**src/rtl/eth_tx_arbiter.sv**
```systemverilog
// Round-robin owner of the single ethernet write channel: one source holds the
// channel for a whole frame, then an inter-frame gap runs before re-arbitration.
module eth_tx_arbiter #(
    parameter int N       = 2,
    parameter int IFG     = 12,
    parameter int TIMEOUT = 255,
    parameter int MAX_LEN = 1518
) (
    input  logic             i_clk,
    input  logic             i_rst,
    input  logic [N-1:0]     i_req_valid,
    input  logic [8*N-1:0]   i_req_data,
    input  logic [N-1:0]     i_req_last,
    output logic [N-1:0]     o_req_ready,
    output logic [7:0]       o_wdata,
    output logic             o_wvalid,
    input  logic             i_wready,
    output logic [N-1:0]     o_grant,
    output logic             o_busy,
    output logic             o_abort,
    output logic [15:0]      o_frames
);

    localparam int PW = (N > 1) ? $clog2(N) : 1;
    localparam int TW = $clog2(TIMEOUT + 1);
    localparam int GW = $clog2(IFG + 1);

    typedef enum logic [1:0] {
        IDLE = 2'd0,
        XFER = 2'd1,
        GAP  = 2'd2
    } state_t;

    state_t          state_r;
    state_t          state_n_s;
    logic [PW-1:0]   ptr_r;
    logic [N-1:0]    grant_r;
    logic [15:0]     byte_cnt_r;
    logic [TW-1:0]   to_cnt_r;
    logic [GW-1:0]   gap_cnt_r;
    logic [15:0]     frames_r;

    logic [PW-1:0]   sel_s;
    logic [PW-1:0]   idx_s;
    logic            found_s;
    logic [7:0]      gdata_s;
    logic            gvalid_s;
    logic            glast_s;
    logic            beat_s;
    logic            done_s;
    logic            len_abort_s;
    logic            to_abort_s;

    // Round-robin search: walk downwards so the candidate closest to ptr+1 wins
    always_comb begin
        sel_s   = ptr_r;
        idx_s   = ptr_r;
        found_s = |i_req_valid;
        for (int i = N; i >= 1; i--) begin
            idx_s = PW'((int'(ptr_r) + i) % N);
            sel_s = i_req_valid[idx_s] ? idx_s : sel_s;
        end
    end

    // Mux of the currently granted source (ptr_r holds the owner while in XFER)
    always_comb begin
        gdata_s  = 8'h00;
        gvalid_s = 1'b0;
        glast_s  = 1'b0;
        for (int k = 0; k < N; k++) begin
            gdata_s  = (ptr_r == PW'(k)) ? i_req_data[8*k +: 8] : gdata_s;
            gvalid_s = (ptr_r == PW'(k)) ? i_req_valid[k]       : gvalid_s;
            glast_s  = (ptr_r == PW'(k)) ? i_req_last[k]        : glast_s;
        end
    end

    // Channel datapath and frame exit conditions
    always_comb begin
        o_wdata     = 8'h00;
        o_wvalid    = 1'b0;
        o_req_ready = '0;
        beat_s      = 1'b0;
        case (state_r)
            XFER: begin
                o_wdata     = gdata_s;
                o_wvalid    = gvalid_s;
                o_req_ready = grant_r & {N{i_wready}};
                beat_s      = gvalid_s & i_wready;
            end
            default: begin
                beat_s = 1'b0;
            end
        endcase
        done_s      = beat_s & glast_s;
        len_abort_s = beat_s & ~glast_s & (byte_cnt_r == 16'(MAX_LEN - 1));
        to_abort_s  = (state_r == XFER) & ~gvalid_s & (to_cnt_r == TW'(TIMEOUT - 1));
        o_abort     = len_abort_s | to_abort_s;
    end

    // Next-state logic
    always_comb begin
        state_n_s = state_r;
        case (state_r)
            IDLE: begin
                if (found_s) state_n_s = XFER;
                else         state_n_s = IDLE;
            end
            XFER: begin
                if (done_s || o_abort) state_n_s = GAP;
                else                   state_n_s = XFER;
            end
            GAP: begin
                if (gap_cnt_r == GW'(IFG - 1)) state_n_s = IDLE;
                else                           state_n_s = GAP;
            end
            default: state_n_s = IDLE;
        endcase
    end

    // State, grant and counter registers
    always_ff @(posedge i_clk) begin
        if (i_rst) begin
            state_r    <= IDLE;
            ptr_r      <= PW'(N - 1);
            grant_r    <= '0;
            byte_cnt_r <= 16'h0000;
            to_cnt_r   <= '0;
            gap_cnt_r  <= '0;
            frames_r   <= 16'h0000;
        end else begin
            state_r <= state_n_s;
            case (state_r)
                IDLE: begin
                    if (found_s) begin
                        grant_r    <= N'(1) << sel_s;
                        ptr_r      <= sel_s;
                        byte_cnt_r <= 16'h0000;
                        to_cnt_r   <= '0;
                    end
                end
                XFER: begin
                    byte_cnt_r <= byte_cnt_r + {15'h0000, beat_s};
                    to_cnt_r   <= gvalid_s ? '0 : to_cnt_r + TW'(1);
                    frames_r   <= frames_r + {15'h0000, done_s};
                    if (done_s || o_abort) begin
                        grant_r   <= '0;
                        gap_cnt_r <= '0;
                    end
                end
                GAP: begin
                    gap_cnt_r <= gap_cnt_r + GW'(1);
                end
                default: begin
                    grant_r <= '0;
                end
            endcase
        end
    end

    assign o_grant  = grant_r;
    assign o_busy   = (state_r != IDLE);
    assign o_frames = frames_r;

endmodule

```
**config.mk**
```make
export PLATFORM = ihp-sg13g2
export DESIGN_NAME = eth_tx_arbiter
export DESIGN_NICKNAME = d
export VERILOG_FILES = /design/src/rtl/eth_tx_arbiter.sv
export SDC_FILE = /design/constraint.sdc
export NUM_CORES = 1
export LEC_CHECK = 0
export ABC_AREA = 1
export BUFFER_PORTS_ARGS = -buffer_cell sg13g2_buf_4
export CORE_MARGIN = 22
export CORE_UTILIZATION = 25
export DETAILED_ROUTE_END_ITERATION = 10
export PLACE_DENSITY_LB_ADDON = 0.3
export SYNTH_ARGS = -nofsm -noshare
export SYNTH_HDL_FRONTEND = slang
export SYNTH_SLANG_ARGS = --single-unit
```
**constraint.sdc**
```tcl
create_clock -name i_clk -period 5.1 [get_ports i_clk]
set_input_delay 0.255 -clock i_clk [delete_from_list [all_inputs] [get_ports i_clk]]
set_output_delay 0.255 -clock i_clk [all_outputs]
set_load 0.05 [all_outputs]
```
==> Implementation_results.wiki, run 1 <==
{| class="wikitable"
! Metric !! Value
|-
| Number of sinks handled by clock tree synthesis || 49
|-
| Core area || 0.0187 mm²
|-
| First element of the critical path || ptr_r$_SDFFE_PP1P_
|-
| Horizontal die dimension || 182 µm
|-
| Non-filler cells, final || 458
|-
| Number of buffers created by CTS || 9
|-
| First-pass DRT Iterations || 4
|-
| Layout cell share with drive strength beyond 1 || ~17%
|-
| Switch share || 19.1%
|-
| Tcrit/Tclk final || 41.7%
|-
| Depth of the worst register-to-register path || 13
|-
| Worst Setup Start Kind || register
|-
| Fraction of synthesized area in multiplexers || 0%
|-
| RR Startpoint || ptr_r$_SDFFE_PP1P_
|-
| Required time of the critical path || 5220 ps
|-
| I/O Buffers || 53
|-
| Clock latency at the later pin of the worst-skew pair || roughly 230 ps
|-
| Dominant combinational cell family by area after synthesis || simple AND/OR/NAND/NOR gates
|-
| Max_slew headroom || between 80% and 90%
|-
| Top library cells by usage in the layout, fill and taps aside || 62 x sg13g2_inv_1, 62 x sg13g2_buf_4, 49 x sg13g2_dfrbpq_1, 49 x sg13g2_tiehi, 41 x sg13g2_nor2_1
|-
| Starting utilization of the core area || 25.3%
|-
| Power density normalized to cell area || 127 mW/mm²
|-
| Number of distinct library cells after synthesis || 23
|-
| Clock input transition at the sequential cells of the worst setup and hold paths || 50 ps
|-
| Antenna Violating Nets Remaining || 0
|-
| 1st-iter DRT viols || 84
|-
| Type of element capturing the critical path || register
|-
| Setup ws final || 2970 ps
|-
| Buffer levels on the longest clock path || 2
|-
| Peak Freq || 470 MHz
|-
| Internal power || 0.623 mW
|-
| Routed Wire Length || 9.28 mm
|-
| Power share of the combinational group || 11.4%
|-
| Ant. Diodes || 0
|-
| Avg WL per Cell || a little over 20 µm
|-
| Count of final hold-check violations || 0
|-
| Tap cell instance count || 0
|-
| Layout overhead on the synthesized area || 27.7%
|-
| Area contributors post-synth || sg13g2_dfrbpq_1 51%, sg13g2_inv_1 6.3%, sg13g2_nor2_1 6.3%, sg13g2_a21oi_1 6.1%, sg13g2_nand2_1 6.0%
|-
| First-pass GRT wire length || ~15 mm
|-
| Outcome || complete, no violations
|-
| Yosys warning count || 1
|-
| Largest voltage drop on the vdd net || 0.000851 V
|-
| Seq cells post-synth || just under 50
|-
| Sequential share of the synthesized area || approximately half
|-
| Die area || 0.0331 mm²
|-
| Endpoint of the worst register-to-register path || o_frames[15]$_SDFFE_PP0P_
|-
| Total overflow reported by the global router || 0
|-
| Worst clock skew || 6.41 ps
|-
| H-Tree Level Count || 3
|-
| Cell Area, Synth || approximately 0.0048 mm²
|-
| Post-Route Hold Slack || 275 ps
|-
| Seq pwr share || 68.4%
|-
| Final GP Congestion || 0.509
|-
| Total I/O pin count || 54
|-
| Final TNS setup || 0 ps
|-
| Clock power frac || 20.2%
|-
| Post-route DRC violation count || 0
|-
| Simple-Gate Fraction of Synth Area || around 30%
|-
| Net total in the final layout || 476
|-
| Number of antenna violations at the first check in global routing || 0
|-
| Worst R2R Setup Slack || 2970 ps
|-
| Number of max-fanout violations in the final report || 0
|-
| Worst slack, placed || about 3000 ps
|-
| Cell count after synthesis || about 340
|-
| Placed cell count || 442
|-
| Total leakage power || 812 nW
|-
| Xor and xnor fraction of the mapped netlist area || 0%
|-
| Clock root buffer || sg13g2_buf_4
|-
| Number of post-CTS setup repair buffers || 0
|-
| Worst Setup EP || o_frames[15]$_SDFFE_PP0P_
|-
| Reported max-cap violation count || 0
|-
| Clock tree from TritonCTS || built
|-
| Max FO, Critical Path || 7
|-
| Crit path kind || register to register
|-
| Number of rows created at floorplan || 36
|-
| Synth area leader || sg13g2_dfrbpq_1
|-
| DP Wirelength || 7.66 mm
|-
| Height of the die || 182 µm
|-
| Unrepaired setup endpoints after global routing || no
|-
| Vias per inst || 5.19
|-
| Complex-gate fraction of the synthesized area || around 11%
|-
| Path category of the worst min-delay check || primary input to register
|-
| Arrival time of the worst setup path || 2240 ps
|-
| Total of hold buffers inserted after clock tree synthesis || 0
|-
| Vias after detailed routing || 2378
|-
| Count of final setup violators || 0
|-
| Post-CTS resize count || 0
|-
| Psw || about 0.15 mW
|-
| Average instance area after synthesis || 14.1 µm²
|-
| Shortest clock period the worst path allows after layout || 2130 ps
|-
| Final Slew Violations || 0
|-
| Number of global-route vias before repair || ~2400
|-
| Worst-margin pin slew || 295 ps
|-
| Overall routing resource usage || 3.93%
|-
| Pin count of the biggest net entering global routing || 9
|-
| Area share of the largest cell type after synthesis || 50.5%
|}
## critical path: stages, from the launching register on
cell             delay, ps
sg13g2_dfrbpq_1        280
sg13g2_inv_4            80
sg13g2_nand2_2          30
sg13g2_nand2_1         110
sg13g2_nor2_2          130
sg13g2_nand4_1         210
sg13g2_nor3_2          170
sg13g2_nand4_1         210
sg13g2_nor3_2          170
sg13g2_nand4_1         210
sg13g2_nor3_2          180
sg13g2_nand2_2          90
sg13g2_nand2b_2         40
sg13g2_nor2b_2          90
## cells in the mapped netlist
cell type / instances
sg13g2_a21oi_1: 32
sg13g2_a221oi_1: 3
sg13g2_a22oi_1: 1
sg13g2_and3_1: 2
sg13g2_buf_1: 8
sg13g2_dfrbpq_1: 49
sg13g2_inv_1: 55
sg13g2_inv_4: 2
sg13g2_nand2_1: 39
sg13g2_nand2_2: 5
sg13g2_nand2b_1: 6
sg13g2_nand2b_2: 1
sg13g2_nand3_1: 16
sg13g2_nand4_1: 6
sg13g2_nor2_1: 41
sg13g2_nor2_2: 3
sg13g2_nor2b_1: 9
sg13g2_nor2b_2: 1
sg13g2_nor3_1: 29
sg13g2_nor3_2: 4
sg13g2_nor4_1: 4
sg13g2_o21ai_1: 20
sg13g2_tiehi: 1
## through the flow
stage / cell area (µm²) / power [mW] / util, %
2_1_floorplan: 5100 / 0.587 / -
6_report: 6070 / 0.771 / 32.4
3_5_place_dp: 5900 / 0.624 / 31.5
3_3_place_gp: 5900 / 0.623 / 31.5
4_1_cts: 6070 / 0.780 / 32.4
5_1_grt: 6070 / 0.801 / 32.4
## layer usage
layer | up-vias | GRT usage [%] | routed length, µm
Metal2 | 1010 | 9.52 | 4940
Metal4 | 0 | 0 | 239
Metal5 | - | 0 | 0
Metal3 | 40 | 6.52 | 4100
Metal1 | 1328 | - | -
## power groups by stage
stage          clock network [mW]  logic [mW]  registers, mW
3_3_place_gp                    0      0.0881          0.535
6_report                    0.156      0.0877          0.528
4_1_cts                     0.164      0.0887          0.527
5_1_grt                     0.178      0.0964          0.527
3_5_place_dp                    0      0.0884          0.535
2_1_floorplan                   0      0.0494          0.537
## registers in the layout, indices dropped and copies added (netlist names)
signal,count
ptr_r,1
state_r,2
gap_cnt_r,4
o_frames,16
byte_cnt_r,16
o_grant,2
to_cnt_r,8
## kinds of logic (layout without fill, tap and decap cells)
| kind of cell | Yosys count | after routing |
|---|---|---|
| AOI/OAI and AO/OA | 56 | 56 |
| and+or+nand+nor | 166 | 166 |
| buffers and inverters | 65 | 138 |
| other | 1 | 49 |
| DFF | 49 | 49 |
## worst min path at each step
| stage | startpoint | to | slack [ps] | cells after the start |
|---|---|---|---|---|
| 6_report | i_rst | to_cnt_r[7]$_SDFFE_PP0P_ | 280 | 4 |
| 5_1_grt | i_rst | to_cnt_r[7]$_SDFFE_PP0P_ | 290 | 4 |
| 4_1_cts | i_rst | to_cnt_r[7]$_SDFFE_PP0P_ | 280 | 4 |
| 3_5_place_dp | gap_cnt_r[3]$_SDFFE_PP0P_ | gap_cnt_r[3]$_SDFFE_PP0P_ | 290 | 2 |
| 3_3_place_gp | gap_cnt_r[1]$_SDFFE_PP0P_ | gap_cnt_r[1]$_SDFFE_PP0P_ | 280 | 2 |
| 2_1_floorplan | gap_cnt_r[1]$_SDFFE_PP0P_ | gap_cnt_r[1]$_SDFFE_PP0P_ | 270 | 2 |
## area by class of cell
class / instances / area (µm²)
clock buffers: 9 / 131
clock inverters: 7 / 38.1
fillers: 1267 / 12700
inverters: 57 / 321
multi-input cells: 222 / 1960
flip-flops and latches: 49 / 2400
tie cells: 49 / 356
repair buffers: 65 / 856
(Power assumes the default switching activity.)
==> run 2, diff against run 1 <==
clock period = 2.1 ns   (was 5.1 ns; I/O delays follow)
==> Implementation_results.wiki, run 2 (same netlist as run 1, synthesis figures left out) <==
{| class="wikitable"
! Metric !! Value
|-
| Outcome || complete, no violations
|-
| Net total in the final layout || 490
|-
| First-pass DRT Iterations || 4
|-
| Slowest stage cell on the critical path || sg13g2_dfrbpq_2
|-
| H-Tree Level Count || 3
|-
| Path category of the worst min-delay check || primary input to register
|-
| Power density normalized to cell area || approximately 310 mW/mm²
|-
| Required time of the critical path || 2210 ps
|-
| Final GP Congestion || 0.508
|-
| Height of the die || roughly 180 µm
|-
| Top library cells by usage in the layout, fill and taps aside || 62 x sg13g2_inv_1, 62 x sg13g2_buf_4, 49 x sg13g2_tiehi
|-
| Number of global-route vias before repair || 2376
|-
| Vias per inst || 5.06
|-
| Total I/O pin count || 54
|-
| Horizontal die dimension || 182 µm
|-
| Number of rows created at floorplan || 36
|-
| Avg WL per Cell || 20.5 µm
|-
| Total of hold buffers inserted after clock tree synthesis || 0
|-
| Tcrit/Tclk final || 91.0%
|-
| Total leakage power || 803 nW
|-
| Die area || 0.0331 mm²
|-
| Buffer levels on the longest clock path || 2
|-
| Setup ws final || about 190 ps
|-
| Layout cell share with drive strength beyond 1 || 16.9%
|-
| Number of sinks handled by clock tree synthesis || 49
|-
| Count of final hold-check violations || 0
|-
| Type of element capturing the critical path || register
|-
| Arrival time of the worst setup path || 2020 ps
|-
| Overall routing resource usage || 4.02%
|-
| Pin count of the biggest net entering global routing || 9
|-
| Post-route DRC violation count || 0
|-
| Slowest cell delay on critical path || approximately 240 ps
|-
| Worst Setup Start Kind || register
|-
| Worst slack, placed || 129 ps
|-
| Layout overhead on the synthesized area || 29.9%
|-
| Routed Wire Length || just under 10 mm
|-
| Final core utilization || 32.9%
|-
| Peak Freq || approximately 520 MHz
|-
| Largest voltage drop on the vdd net || 0.00421 V
|-
| Cell chain of the critical path || inv_4 > nand2_2 > nand2_1 > nor2_2 > nand2_2 > nor2_2 > nand2_2 > nor2_2 > nand2_2 > nor2_1 > nand4_1 > nor3_2 > nand4_1 > buf_1 > a21oi_1 > nor3_1
|-
| I/O Buffers || between 50 and 60
|-
| Ant. Diodes || 0
|-
| Final Slew Violations || 0
|-
| Tap cell instance count || 0
|-
| Clock tree from TritonCTS || built
|-
| Count of final setup violators || 0
|-
| Crit path kind || register to register
|-
| Starting utilization of the core area || 25.3%
|-
| Vias after detailed routing || 2389
|-
| Max_slew headroom || about 88%
|-
| Number of buffers created by CTS || 9
|-
| Dominant cell type by count on the critical path || sg13g2_nand2_2
|-
| Total overflow reported by the global router || 0
|-
| DP Wirelength || slightly below 8 mm
|-
| Antenna Violating Nets Remaining || 0
|-
| Clock root buffer || sg13g2_buf_4
|-
| Core area || around 0.019 mm²
|-
| Worst clock skew || approximately 6.0 ps
|-
| Reported max-cap violation count || 0
|-
| Shortest clock period the worst path allows after layout || 1910 ps
|-
| Clock input transition at the sequential cells of the worst setup and hold paths || ~50 ps
|-
| Clock latency at the later pin of the worst-skew pair || 230 ps
|-
| Number of antenna violations at the first check in global routing || 0
|-
| Worst-margin pin slew || 310 ps
|-
| Max FO, Critical Path || 7
|-
| First-pass GRT wire length || 15.1 mm
|-
| Number of max-fanout violations in the final report || 0
|-
| 1st-iter DRT viols || between 70 and 80
|}
[run 2: cell count changes in the layout (fill, tap and decap cells not counted), sizes merged]
cell / delta
buf: +14
[run 2: critical path, delay by kind of cell (launching register included)]
family                 cells  cell delay (ps)
AOI/OAI and AO/OA          1               60
and+or+nand+nor           13             1330
DFF                        1              240
buffers and inverters      2              150
[run 2: routing by layer]
metal	wire (µm)	share of wire, %	GRT usage [%]
Metal5	0	0	0
Metal4	147	1.5	0
Metal3	4210	44	6.60
Metal2	5320	55	9.85
[run 2: timing repair]
action / CTS / global route
gates resized for setup: 0 / 1
setup buffers: 0 / 11
endpoints found under the setup margin: 0 / 4
[run 2: metrics by stage]
| stage | cell area, µm² | instances | hold WS (ps) | TNS, ps | total power, mW |
|---|---|---|---|---|---|
| after floorplan | 5100 | 385 | 269 | 0 | 1.42 |
| after global placement | 5920 | 445 | 282 | 0 | 1.51 |
| after detailed placement | 5920 | 445 | 282 | 0 | 1.51 |
| after CTS | 6090 | 461 | 19.6 | 0 | 1.90 |
| after global routing | 6170 | 472 | 7.87 | -25.8 | 1.96 |
| final | 6170 | 472 | 33.4 | 0 | 1.89 |
[run 2: worst paths after layout]
check | start | end | slack [ps] | cells past startpoint
max | ptr_r$_SDFFE_PP1P_ | byte_cnt_r[15]$_SDFFE_PP0P_ | 190 | 16
min | i_rst | o_frames[9]$_SDFFE_PP0P_ | 30 | 2
max reg2reg | ptr_r$_SDFFE_PP1P_ | byte_cnt_r[15]$_SDFFE_PP0P_ | 190 | 16
min reg2reg | gap_cnt_r[1]$_SDFFE_PP0P_ | gap_cnt_r[1]$_SDFFE_PP0P_ | 290 | 2
[run 2: cell type report]
cell class / count / area, µm²
clock inverter: 7 / 38.1
clock buffer: 9 / 131
sequential: 49 / 2400
tie: 49 / 356
fill: 1288 / 12600
timing repair buffer: 79 / 960
multi-input combinational: 222 / 1960
inverter: 57 / 321
[run 2: where the power goes]
part | internal, mW | switching (mW) | total (mW)
Sequential | 1.27 | 0.00841 | 1.28
Combinational | 0.0760 | 0.142 | 0.218
Clock | 0.168 | 0.219 | 0.388
==> run 3, diff against run 2 <==
HOLD_SLACK_MARGIN = 0.08   (was not set)
==> Implementation_results.wiki, run 3 (same netlist as run 1, synthesis figures left out) <==
{| class="wikitable"
! Metric !! Value
|-
| Power density normalized to cell area || 305 mW/mm²
|-
| Vias per inst || between 5 and 6
|-
| Number of global-route vias before repair || between 2000 and 2500
|-
| H-Tree Level Count || 3
|-
| Worst R2R Setup Slack || about 190 ps
|-
| Count of final hold-check violations || 0
|-
| Number of rows created at floorplan || 36
|-
| I/O Buffers || 53
|-
| Total leakage power || ~800 nW
|-
| Worst Setup Start Kind || register
|-
| Layout overhead on the synthesized area || 30.2%
|-
| Total Power || 1.89 mW
|-
| Vias after detailed routing || 2397
|-
| Top library cells by usage in the layout, fill and taps aside || 62 x sg13g2_inv_1, 62 x sg13g2_buf_4, 49 x sg13g2_tiehi
|-
| First-pass GRT wire length || roughly 15 mm
|-
| Number of sinks handled by clock tree synthesis || between 40 and 50
|-
| Cell area after placement || 0.00592 mm²
|-
| Max FO, Critical Path || 7
|-
| RR Startpoint || ptr_r$_SDFFE_PP1P_
|-
| Antenna Violating Nets Remaining || 0
|-
| Total I/O pin count || 54
|-
| Total area of multi-input combinational cells || 0.00196 mm²
|-
| Horizontal die dimension || 182 µm
|-
| Worst-margin pin slew || between 300 and 400 ps
|-
| Count of final setup violators || 0
|-
| Reported max-cap violation count || 0
|-
| First-pass DRT Iterations || 4
|-
| Path category of the worst min-delay check || primary input to register
|-
| Hold_sp || i_req_valid[1]
|-
| Pin count of the biggest net entering global routing || 9
|-
| Clock root buffer || sg13g2_buf_4
|-
| Endpoint of the worst register-to-register path || byte_cnt_r[15]$_SDFFE_PP0P_
|-
| Tcrit/Tclk final || roughly nine tenths
|-
| Height of the die || around 180 µm
|-
| Layout cell share with drive strength beyond 1 || 16.9%
|-
| Number of antenna violations at the first check in global routing || 0
|-
| Total overflow reported by the global router || 0
|-
| Routed Wire Length || 9.69 mm
|-
| DP Wirelength || approximately 8 mm
|-
| Core area || 0.0187 mm²
|-
| Worst clock skew || a little over 5 ps
|-
| Tap cell instance count || 0
|-
| Shortest clock period the worst path allows after layout || 1910 ps
|-
| Largest voltage drop on the vdd net || 0.00418 V
|-
| Arrival time of the worst setup path || 2020 ps
|-
| Clock latency at the later pin of the worst-skew pair || 230 ps
|-
| Post-Route Hold Slack || roughly 180 ps
|-
| Ant. Diodes || 0
|-
| Avg WL per Cell || 20.5 µm
|-
| Hold worst-path end || o_grant[0]$_SDFFE_PP0P_
|-
| First element of the critical path || ptr_r$_SDFFE_PP1P_
|-
| Type of element capturing the critical path || register
|-
| Depth of the worst register-to-register path || 16
|-
| WL Metal4 || 222 µm
|-
| Required time of the critical path || roughly 2200 ps
|-
| Final GP Congestion || 0.508
|-
| Number of cells on the worst hold path || 4
|-
| Die area || 0.0331 mm²
|-
| Number of max-fanout violations in the final report || 0
|-
| Number of buffers created by CTS || 9
|-
| Overall routing resource usage || 4.03%
|-
| Outcome || complete, no violations
|-
| Metal3 routed WL || 4.20 mm
|-
| Post-route DRC violation count || 0
|-
| Clock tree from TritonCTS || built
|-
| Buffer levels on the longest clock path || 2
|-
| Starting utilization of the core area || 25.3%
|-
| Final Slew Violations || 0
|-
| Storage cell area || around 0.0024 mm²
|-
| Peak Freq || 524 MHz
|-
| Final instance area || between 0.006 and 0.007 mm²
|-
| Routed length on Metal2 || 5.27 mm
|-
| Net total in the final layout || 491
|-
| 1st-iter DRT viols || 69
|-
| Count of filler cells inserted in the layout || about 1300
|-
| Max_slew headroom || 87.6%
|-
| Clock input transition at the sequential cells of the worst setup and hold paths || ~50 ps
|-
| Crit path kind || register to register
|}
[run 3: cell types whose count changed in the layout (fill, tap and decap cells not counted)]
| cell | change |
|---|---|
| sg13g2_dlygate4sd3_1 | +1 |
[run 3: how the worst max path moves through the flow]
stage	to	slack (ps)	cells after the start
6_report	byte_cnt_r[15]$_SDFFE_PP0P_	190	16
5_1_grt	byte_cnt_r[15]$_SDFFE_PP0P_	-20	16
4_1_cts	o_frames[15]$_SDFFE_PP0P_	110	13
3_5_place_dp	o_frames[15]$_SDFFE_PP0P_	130	13
3_3_place_gp	o_frames[15]$_SDFFE_PP0P_	210	13
2_1_floorplan	o_frames[15]$_SDFFE_PP0P_	340	13
[run 3: area by class of cell]
cell class                      instances  share of cell area, %
Sequential cell                        49                   38.8
Multi-Input combinational cell        222                   31.8
Timing Repair Buffer                   80                   15.8
Tie cell                               49                   5.75
Inverter                               57                   5.19
Clock buffer                            9                   2.11
Clock inverter                          7                  0.616
[run 3: per-layer routing]
metal	share of wire (%)	vias up	GRT usage, %
Metal1	-	1354	-
Metal2	54	1008	9.90
Metal3	43	35	6.60
Metal4	2.3	0	0
Metal5	0	-	0
[run 3: power breakdown]
part	switching (mW)	internal, mW
registers	0.00840	1.27
logic	0.142	0.0770
clock network	0.218	0.168
[run 3: worst max-delay path, cell delays in order, from the launching register on]
cell and delay, ps:
sg13g2_dfrbpq_2 240, sg13g2_inv_4 40, sg13g2_nand2_2 30, sg13g2_nand2_1 90, sg13g2_nor2_2 110, sg13g2_nand2_2 90
sg13g2_nor2_2 80, sg13g2_nand2_2 90, sg13g2_nor2_2 80, sg13g2_nand2_2 70, sg13g2_nor2_1 100, sg13g2_nand4_1 170
sg13g2_nor3_2 170, sg13g2_nand4_1 210, sg13g2_buf_1 110, sg13g2_a21oi_1 60, sg13g2_nor3_1 40
[run 3: metrics by stage]
| stage | cells | setup TNS, ps | worst slack [ps] | utilization (%) |
|---|---|---|---|---|
| floorplan | 385 | 0 | 339 | - |
| global placement | 445 | 0 | 215 | 31.6 |
| detailed placement | 445 | 0 | 129 | 31.6 |
| CTS | 462 | 0 | 111 | 32.6 |
| global route | 473 | -25.8 | -22.5 | 33.0 |
| finish | 473 | 0 | 191 | 33.0 |
[run 3: repair_timing]
item | in CTS | in global routing
gates resized for setup | 0 | 1
endpoints found under the hold margin | 5 | 0
endpoints found under the setup margin | 0 | 4
hold buffers | 1 | 0
setup buffers | 0 | 11
